File: src/rtl/output_pipe_pkg.sv
// Shared types and elaboration helpers for the output fetch/serialise pipeline.
// Sizes counters and vets parameter combinations at elaboration time.
package output_pipe_pkg;

    typedef enum logic [2:0] {
        IDLE,
        FETCH,
        LOAD,
        SHIFT,
        DRAIN,
        DONE
    } state_t;

    function automatic int elems(input int bus_w, input int elem_w);
        return bus_w / elem_w;
    endfunction

    // Width of a counter that must hold 0..n-1 (never narrower than 1 bit).
    function automatic int cnt_w(input int n);
        return (n <= 2) ? 1 : $clog2(n);
    endfunction

    function automatic bit params_ok(
        input int bus_w,
        input int elem_w,
        input int addr_w,
        input int out_w,
        input int frame_words,
        input int done_delay
    );
        return (elem_w > 0) && (bus_w >= elem_w) && (bus_w % elem_w == 0)
            && (addr_w >= 2) && (addr_w <= 31) && (out_w >= elem_w + 1)
            && (frame_words >= 1) && (frame_words <= (1 << (addr_w - 1)))
            && (done_delay >= 0);
    endfunction

endpackage

File: src/rtl/output_elem_select.sv
// Element mux: picks element idx out of a latched bus word and
// packs it as {bank, zero padding, element}.
module output_elem_select
    import output_pipe_pkg::*;
#(
    parameter int BUS_W  = 128,
    parameter int ELEM_W = 8,
    parameter int OUT_W  = 16,
    parameter int IDX_W  = 4
) (
    input  logic [BUS_W-1:0] data,
    input  logic [IDX_W-1:0] idx,
    input  logic             bank,
    output logic [OUT_W-1:0] data_out
);

    localparam int ELEMS = elems(BUS_W, ELEM_W);

    logic [ELEM_W-1:0] elem;

    always_comb begin
        elem = '0;
        for (int k = 0; k < ELEMS; k++) begin
            if (idx == IDX_W'(k)) begin
                elem = data[k*ELEM_W +: ELEM_W];
            end
        end
    end

    always_comb begin
        data_out = '0;
        data_out[ELEM_W-1:0] = elem;
        data_out[OUT_W-1] = bank;
    end

endmodule

File: src/rtl/output_fetch_serializer.sv
// Fetches a frame of wide words from a selectable bank and streams them out
// element by element under valid/ready, ending with a delayed done pulse.
module output_fetch_serializer
    import output_pipe_pkg::*;
#(
    parameter int BUS_W       = 128,
    parameter int ELEM_W      = 8,
    parameter int ADDR_W      = 16,
    parameter int OUT_W       = 16,
    parameter int FRAME_WORDS = 19200,
    parameter int DONE_DELAY  = 12
) (
    input  logic              clock,
    input  logic              reset,
    input  logic              start,
    input  logic              abort,
    input  logic              base_select,
    input  logic [BUS_W-1:0]  ReadBus,
    output logic              read_en,
    output logic [ADDR_W-1:0] ReadAddress,
    output logic [OUT_W-1:0]  DataOut,
    output logic              out_valid,
    input  logic              out_ready,
    output logic              busy,
    output logic              done
);

    localparam int ELEMS  = elems(BUS_W, ELEM_W);
    localparam int IDX_W  = cnt_w(ELEMS);
    localparam int WORD_W = cnt_w(FRAME_WORDS);
    localparam int DLY_W  = cnt_w(DONE_DELAY);

    localparam logic [IDX_W-1:0]  IDX_LAST  = IDX_W'(ELEMS - 1);
    localparam logic [WORD_W-1:0] WORD_LAST = WORD_W'(FRAME_WORDS - 1);
    localparam logic [DLY_W-1:0]  DLY_LAST  =
        DLY_W'((DONE_DELAY > 0) ? DONE_DELAY - 1 : 0);

    if (!params_ok(BUS_W, ELEM_W, ADDR_W, OUT_W, FRAME_WORDS, DONE_DELAY))
    begin : g_bad_params
        $error("output_fetch_serializer: illegal parameter combination");
    end

    state_t            state;
    state_t            next_state;
    logic              bank;
    logic [BUS_W-1:0]  data_reg;
    logic [IDX_W-1:0]  elem_idx;
    logic [WORD_W-1:0] word_cnt;
    logic [DLY_W-1:0]  dly_cnt;
    logic              xfer;
    logic              accept;

    assign xfer   = (state == SHIFT) && out_ready;
    assign accept = (state == IDLE) && start && !abort;

    always_ff @(posedge clock) begin
        if (reset) begin
            state <= IDLE;
        end else begin
            state <= next_state;
        end
    end

    always_comb begin
        next_state = state;
        read_en    = 1'b0;
        out_valid  = 1'b0;
        busy       = (state != IDLE);
        done       = 1'b0;
        unique case (state)
            IDLE: begin
                if (accept) next_state = FETCH;
            end
            FETCH: begin
                read_en    = 1'b1;
                next_state = LOAD;
            end
            LOAD: next_state = SHIFT;
            SHIFT: begin
                out_valid = 1'b1;
                if (xfer && elem_idx == IDX_LAST) begin
                    if (word_cnt != WORD_LAST) next_state = FETCH;
                    else if (DONE_DELAY == 0)  next_state = DONE;
                    else                       next_state = DRAIN;
                end
            end
            DRAIN: begin
                if (dly_cnt == DLY_LAST) next_state = DONE;
            end
            DONE: begin
                done       = 1'b1;
                next_state = IDLE;
            end
            default: next_state = IDLE;
        endcase
        if (abort) next_state = IDLE;
    end

    // Datapath freezes on abort so DataOut keeps its last value in IDLE.
    always_ff @(posedge clock) begin
        if (reset) begin
            bank        <= 1'b0;
            ReadAddress <= '0;
            data_reg    <= '0;
            elem_idx    <= '0;
            word_cnt    <= '0;
            dly_cnt     <= '0;
        end else if (!abort) begin
            dly_cnt <= (state == DRAIN) ? dly_cnt + 1'b1 : '0;
            if (accept) begin
                bank        <= base_select;
                ReadAddress <= {base_select, {(ADDR_W-1){1'b0}}};
                word_cnt    <= '0;
            end
            if (state == LOAD) begin
                data_reg <= ReadBus;
                elem_idx <= '0;
            end
            if (xfer) begin
                if (elem_idx != IDX_LAST) begin
                    elem_idx <= elem_idx + 1'b1;
                end else if (word_cnt != WORD_LAST) begin
                    word_cnt <= word_cnt + 1'b1;
                    ReadAddress[ADDR_W-2:0] <= ReadAddress[ADDR_W-2:0] + 1'b1;
                end
            end
        end
    end

    output_elem_select #(
        .BUS_W (BUS_W),
        .ELEM_W(ELEM_W),
        .OUT_W (OUT_W),
        .IDX_W (IDX_W)
    ) u_elem_select (
        .data    (data_reg),
        .idx     (elem_idx),
        .bank    (bank),
        .data_out(DataOut)
    );

endmodule

File: config.mk
export PLATFORM = ihp-sg13g2
export DESIGN_NAME = output_fetch_serializer
export DESIGN_NICKNAME = d
export VERILOG_FILES = /design/src/rtl/output_pipe_pkg.sv /design/src/rtl/output_elem_select.sv /design/src/rtl/output_fetch_serializer.sv
export SDC_FILE = /design/constraint.sdc
export NUM_CORES = 1
export LEC_CHECK = 0
export BUFFER_PORTS_ARGS = -buffer_cell sg13g2_buf_2
export CAP_MARGIN = 20
export CORE_MARGIN = 20
export CORE_UTILIZATION = 40
export CTS_CLUSTER_SIZE = 4
export DETAILED_ROUTE_END_ITERATION = 8
export PLACE_DENSITY = 0.74
export RECOVER_POWER = 100
export SYNTH_ARGS = -nofsm -noshare
export SYNTH_HDL_FRONTEND = slang
export SYNTH_HIERARCHICAL = 1
export SYNTH_SLANG_ARGS = --single-unit
File: constraint.sdc
create_clock -name clock -period 1.3 [get_ports clock]
set_input_delay 0.195 -clock clock [delete_from_list [all_inputs] [get_ports clock]]
set_output_delay 0.195 -clock clock [all_outputs]
set_load 0.005 [all_outputs]
==> impl_metrics.json, run 1 <==
{
  "status": "finished with violations",
  "violations": "fanout limit, setup timing",
  "pre_cts_ws_ps": -86.2,
  "place_congestion": 0.539,
  "die_h_um": 247,
  "placed_area_um2": 20900,
  "yosysTopAreaCell": "dfrbpq_1",
  "fin_worst_skew_ps": 8.64,
  "num-fill-cells": 2225,
  "r2r-end": "data_reg[46]",
  "fin_util": 0.580,
  "final_area_um2": 24500,
  "die_w_um": 247,
  "r2r_start": "state[2]",
  "ir_drop_mv": 30.5,
  "path_max_fanout": 7,
  "post_synth.cell_area_avg_um2": 15.2,
  "hp-class": "in2reg",
  "ys.flop_type": "dfrbpq_1",
  "maxSlewViolCount": 0,
  "core_um2": 42200,
  "worst_slew_pin_slew_ps": 345,
  "wl_metal3_um": 21000,
  "slew_headroom": 0.862,
  "insertedDiodeCount": 0,
  "finalSetupViolations": 56,
  "via_per_inst": 5.79,
  "grt_pass1_vias": 9993,
  "final_nets": 1880,
  "n_tap_cell": 0,
  "yosys.area_share.simple": 0.254,
  "muxShareOfSynthArea": 0.0370,
  "cts_max_level": 5,
  "row_count": 54,
  "dpl.cell_count": 1577,
  "wl_metal2_um": 23000,
  "die_area_um2": 61200,
  "clkTransAtPathRegs_ps": 30,
  "synth-compound-area-share": 0.154,
  "grt.overflow.total": 0,
  "route.metal4.wl_um": 2960,
  "setup_ws_ps": -358,
  "drv_cap": 0,
  "grt_max_degree": 17,
  "cts_made_buffers": 49,
  "io_buffer_count": 162,
  "max_freq_mhz": 603,
  "fin_crit_sh": 1.28,
  "top_layer": "Metal5",
  "antenna_found_initial": 0,
  "clk_latency_ps": 380,
  "final_cells": 1754,
  "fin_crit_ps": 1660,
  "area_delta_synth_final_pct": 42.3,
  "wire_per_inst_um": 26.8,
  "drive_gt1_frac": 0.179,
  "worstSetupPathType": "reg2out",
  "netlist_top_cells_area": "dfrbpq_1 (48%), nand2_1 (13%), a21oi_1 (9.0%), mux2_1 (3.5%), buf_1 (3.0%)",
  "cp-start-kind": "flip-flop",
  "synth_comb_area_leader": "simple AND/OR/NAND/NOR gates",
  "drtIter0Drc": 641,
  "initial_core_util": 0.408,
  "first_pass_iters": 5,
  "hold_depth": 3,
  "drtAntennaViolNets": 0,
  "num_vias": 10200,
  "power_density_nw_per_um2": 540,
  "drc": 0,
  "worstSetupEndpointType": "output pin",
  "clock-root-buffer": "buf_8",
  "netlist.area_leader.share": 0.484,
  "ys_warn_count": 4,
  "synth_cells": 1129,
  "clockBufferDepth": 3,
  "rsz0062_at_grt": "true",
  "hold_violations": 0,
  "worst-r2r-cell-count": 9,
  "ys_ff_latch": 170,
  "tns_ps": -4820,
  "hp-start": "ReadBus[126]",
  "yosysSeqAreaShare": 0.484,
  "hold_path_end": "data_reg[126]",
  "cp.required_ps": 1110,
  "drt_wl_total_um": 47000,
  "arrival_ps": 1460,
  "place_hpwl_um": 36100,
  "grt_pass1_wl_um": 69300,
  "io_pins": 170,
  "ys_types": 38,
  "drv_fanout": 1,
  "synth-xor-area-share": 0,
  "regToRegSetupSlack_ps": -150,
  "synth_area_um2": 17200,
  "cts_tree": "built",
  "cts_sinks": 170,
  "largest_reg_flops": 128,
  "grt_usage": 0.0986,
  "power.leakage_nw": 1280
}
[through the flow]
stage	hold slack, ps	total power, mW
2_1_floorplan	276	7.38
3_3_place_gp	285	7.61
3_5_place_dp	291	7.62
4_1_cts	1.50	13.2
5_1_grt	0.827	13.5
6_report	13.7	13.2
[report_power, final]
part | switching, mW | internal (mW) | total [mW]
clock | 1.79 | 3.67 | 5.47
combinational | 0.284 | 0.329 | 0.613
sequential | 0.0167 | 7.13 | 7.14
[cells by family (layout without fill, tap and decap cells)]
logic type,after synthesis,in the layout
AO/OA/AOI/OAI,273,273
buffers and inverters,129,579
flip-flops,170,170
multiplexers,34,34
other,2,177
AND/OR/NAND/NOR,521,521
[layout by cell type (no fill, tap or decap), drive strengths merged, types with 29 or more instances in the layout]
cell	instances
a21oi	171
a22oi	35
buf	446
dfrbpq	170
dlygate4sd3	95
inv	38
mux2	33
nand2	301
nand3	41
nor2	39
nor3	29
o21ai	46
tiehi	170
[Yosys cell counts (4+ instances only)]
master,count
nor4_2,4
nor2b_1,17
nand2b_1,8
o21ai_1,46
mux2_1,33
nand4_1,17
a221oi_1,14
and4_1,4
nor4_1,15
nor3_1,26
buf_4,4
a21o_1,7
or3_1,4
and3_1,6
buf_8,8
or2_1,6
nor2_1,38
buf_2,14
nand2_1,300
a22oi_1,35
dfrbpq_1,170
or4_1,7
inv_1,28
a21oi_1,170
buf_1,71
nand3_1,41
buf_16,4
and2_1,17
[worst max-delay path by stage]
stage	to	slack [ps]	cells past startpoint	start
floorplan	ReadAddress[8]	40	7	elem_idx[0]
global placement	DataOut[3]	-30	8	elem_idx[3]
detailed placement	data_reg[41]	-90	9	abort
CTS	DataOut[2]	-350	8	elem_idx[2]
global route	DataOut[6]	-440	7	elem_idx[2]
finish	DataOut[3]	-360	9	elem_idx[2]
[worst max-delay path: stages (launching register included)]
cell,delay (ps)
dfrbpq_2,210
buf_8,100
buf_8,70
and2_2,100
buf_8,80
a22oi_1,100
o21ai_1,90
a21oi_1,80
nand3_1,140
buf_2,120
[routing by layer]
layer,vias to the layer above,global-route usage
Metal1,5088,-
Metal3,427,0.159
Metal2,4637,0.238
Metal4,6,0.00697
Metal5,-,0
[layout make-up]
cell class	instances	area, µm²	share of cell area
clock buffers	49	1500	0.0614
clock inverters	10	54.4	0.00222
inverters	28	160	0.00652
multi-input cells	828	7770	0.317
flip-flops and latches	170	8340	0.340
tie cells	177	1280	0.0524
repair buffers	492	5390	0.220
[what timing repair did]
| action | in CTS | in global routing |
|---|---|---|
| setup buffers | 17 | 8 |
| endpoints found under the hold margin | 79 | 16 |
| hold buffers | 79 | 16 |
| setup endpoints to repair | 23 | 52 |
| pin swaps | 30 | 29 |
| resized for setup | 41 | 35 |
Note: power is estimated with default switching activity, not from simulation.
==> run 2: changes to the inputs <==
- PLACE_DENSITY: 0.74 -> 0.72
- clock period: 1.3 -> 2.1 ns (I/O delays scaled with it)
==> run 2 against run 1 <==
  * The flow finishes with violations (fanout limit)
  * Combinational power fell by 61%
  * Non-clock buffer count fell by 212
  * Count of clock-buffer cells in the layout did not move
  * Utilization fell by 7.7 points
  * Power fell by 39%
  * Die area did not move
  * Cell area fell by 13%
  * Setup slack improved by 450 ps
  * Global-route usage fell by 0.79 points
  * Critical path type unchanged
  * Largest cell class unchanged
==> impl_metrics.json, run 2 (synthesis results as in run 1) <==
{
  "ir_drop_mv": 14.0,
  "rsz0062_at_grt": "false",
  "initial_core_util": 0.408,
  "io_pins": 170,
  "cts_max_level": 5,
  "status": "finished with violations",
  "num-fill-cells": 2529,
  "fin_worst_skew_ps": 9.63,
  "cts_made_buffers": 49,
  "cp-start-kind": "flip-flop",
  "drv_cap": 0,
  "layout_common_cells": "nand2_1 (301), a21oi_1 (171), tiehi (170)",
  "place_congestion": 0.536,
  "antenna_found_initial": 0,
  "fin_crit_ps": 2000,
  "worstSetupEndpointType": "output pin",
  "via_per_inst": 5.87,
  "max_freq_mhz": 499,
  "insertedDiodeCount": 0,
  "row_count": 54,
  "layout_commonest_cell": "nand2_1",
  "cts_tree": "built",
  "worstSetupPathType": "reg2out",
  "grt.overflow.total": 0,
  "fin_crit_sh": 0.954,
  "cts_sinks": 170,
  "grt_max_degree": 17,
  "final_nets": 1668,
  "grt_pass1_wl_um": 63800,
  "cp.required_ps": 1780,
  "io_buffer_count": 162,
  "drt_wl_total_um": 42500,
  "die_w_um": 247,
  "wl_metal3_um": 20100,
  "first_pass_iters": 4,
  "placed_area_um2": 19800,
  "clk_latency_ps": 380,
  "path_max_fanout": 7,
  "n_tap_cell": 0,
  "clockBufferDepth": 3,
  "hp-class": "in2reg",
  "route.metal4.wl_um": 1620,
  "tns_ps": 0,
  "final_area_um2": 21200,
  "slew_headroom": 0.758,
  "grt_pass1_vias": 9079,
  "drc": 0,
  "cts-hold-fix-buffers": 0,
  "die_area_um2": 61200,
  "area_delta_synth_final_pct": 23.4,
  "clkTransAtPathRegs_ps": 30,
  "largest_reg_flops": 128,
  "drive_gt1_frac": 0.137,
  "maxSlewViolCount": 0,
  "wire_per_inst_um": 27.6,
  "power_density_nw_per_um2": 378,
  "drtIter0Drc": 524,
  "drtAntennaViolNets": 0,
  "top_layer": "Metal5",
  "wl_metal2_um": 20700,
  "arrival_ps": 1690,
  "num_vias": 9053,
  "violations": "fanout limit",
  "worst_slew_pin_slew_ps": 606,
  "die_h_um": 247,
  "core_um2": 42200,
  "drv_fanout": 1,
  "fin_util": 0.503,
  "place_hpwl_um": 34800,
  "clock-root-buffer": "buf_8",
  "finalSetupViolations": 0,
  "grt_usage": 0.0908,
  "hold_violations": 0,
  "power.leakage_nw": 1390
}
[run 2: worst paths after layout]
check	end	slack, ps	depth (start not counted)	from
max	DataOut[4]	100	8	elem_idx[3]
min	data_reg[63]	110	3	ReadBus[63]
min reg2reg	data_reg[88]	300	2	data_reg[88]
max reg2reg	word_cnt[11]	360	5	elem_idx[0]
[run 2: critical path: stages, from the launching register on]
cell and delay (ps):
dfrbpq_2 220, buf_2 140, buf_1 160, mux2_1 190
a21oi_1 80, o21ai_1 70, o21ai_1 100, nand4_1 220
buf_2 140
[run 2: per-stage QoR]
step / total power, mW / cells / hold slack (ps) / setup slack [ps]
floorplan: 4.57 / 1304 / 276 / 834
global placement: 4.69 / 1483 / 286 / 386
detailed placement: 4.70 / 1483 / 292 / 365
CTS: 8.04 / 1542 / 80.3 / 1.05
global route: 8.23 / 1542 / 75.6 / 5.89
finish: 8.03 / 1542 / 113 / 97.0
[run 2: cell type report]
type / instances / area (µm²) / share of cell area
clock buffers: 49 / 1500 / 0.0708
clock inverters: 10 / 54.4 / 0.00256
inverters: 28 / 152 / 0.00717
multi-input cells: 828 / 7590 / 0.357
flip-flops and latches: 170 / 8330 / 0.392
tie cells: 177 / 1280 / 0.0605
repair buffers: 280 / 2330 / 0.110
[run 2: what timing repair did]
item                                    in CTS  in global routing
endpoints found under the setup margin       4                  8
pin swaps                                    1                  1
resized for setup                            2                 14
setup buffers                                0                  0
gates cloned                                 0                  0
[run 2: per-layer routing]
metal / global-route usage / vias up
Metal3: 0.152 / 290
Metal1: - / 4651
Metal5: 0 / -
Metal4: 0.00121 / 12
Metal2: 0.216 / 4100
[run 2: report_power, final]
group	switching (mW)	internal [mW]
logic	0.146	0.0958
clock network	1.09	2.27
registers	0.00988	4.41
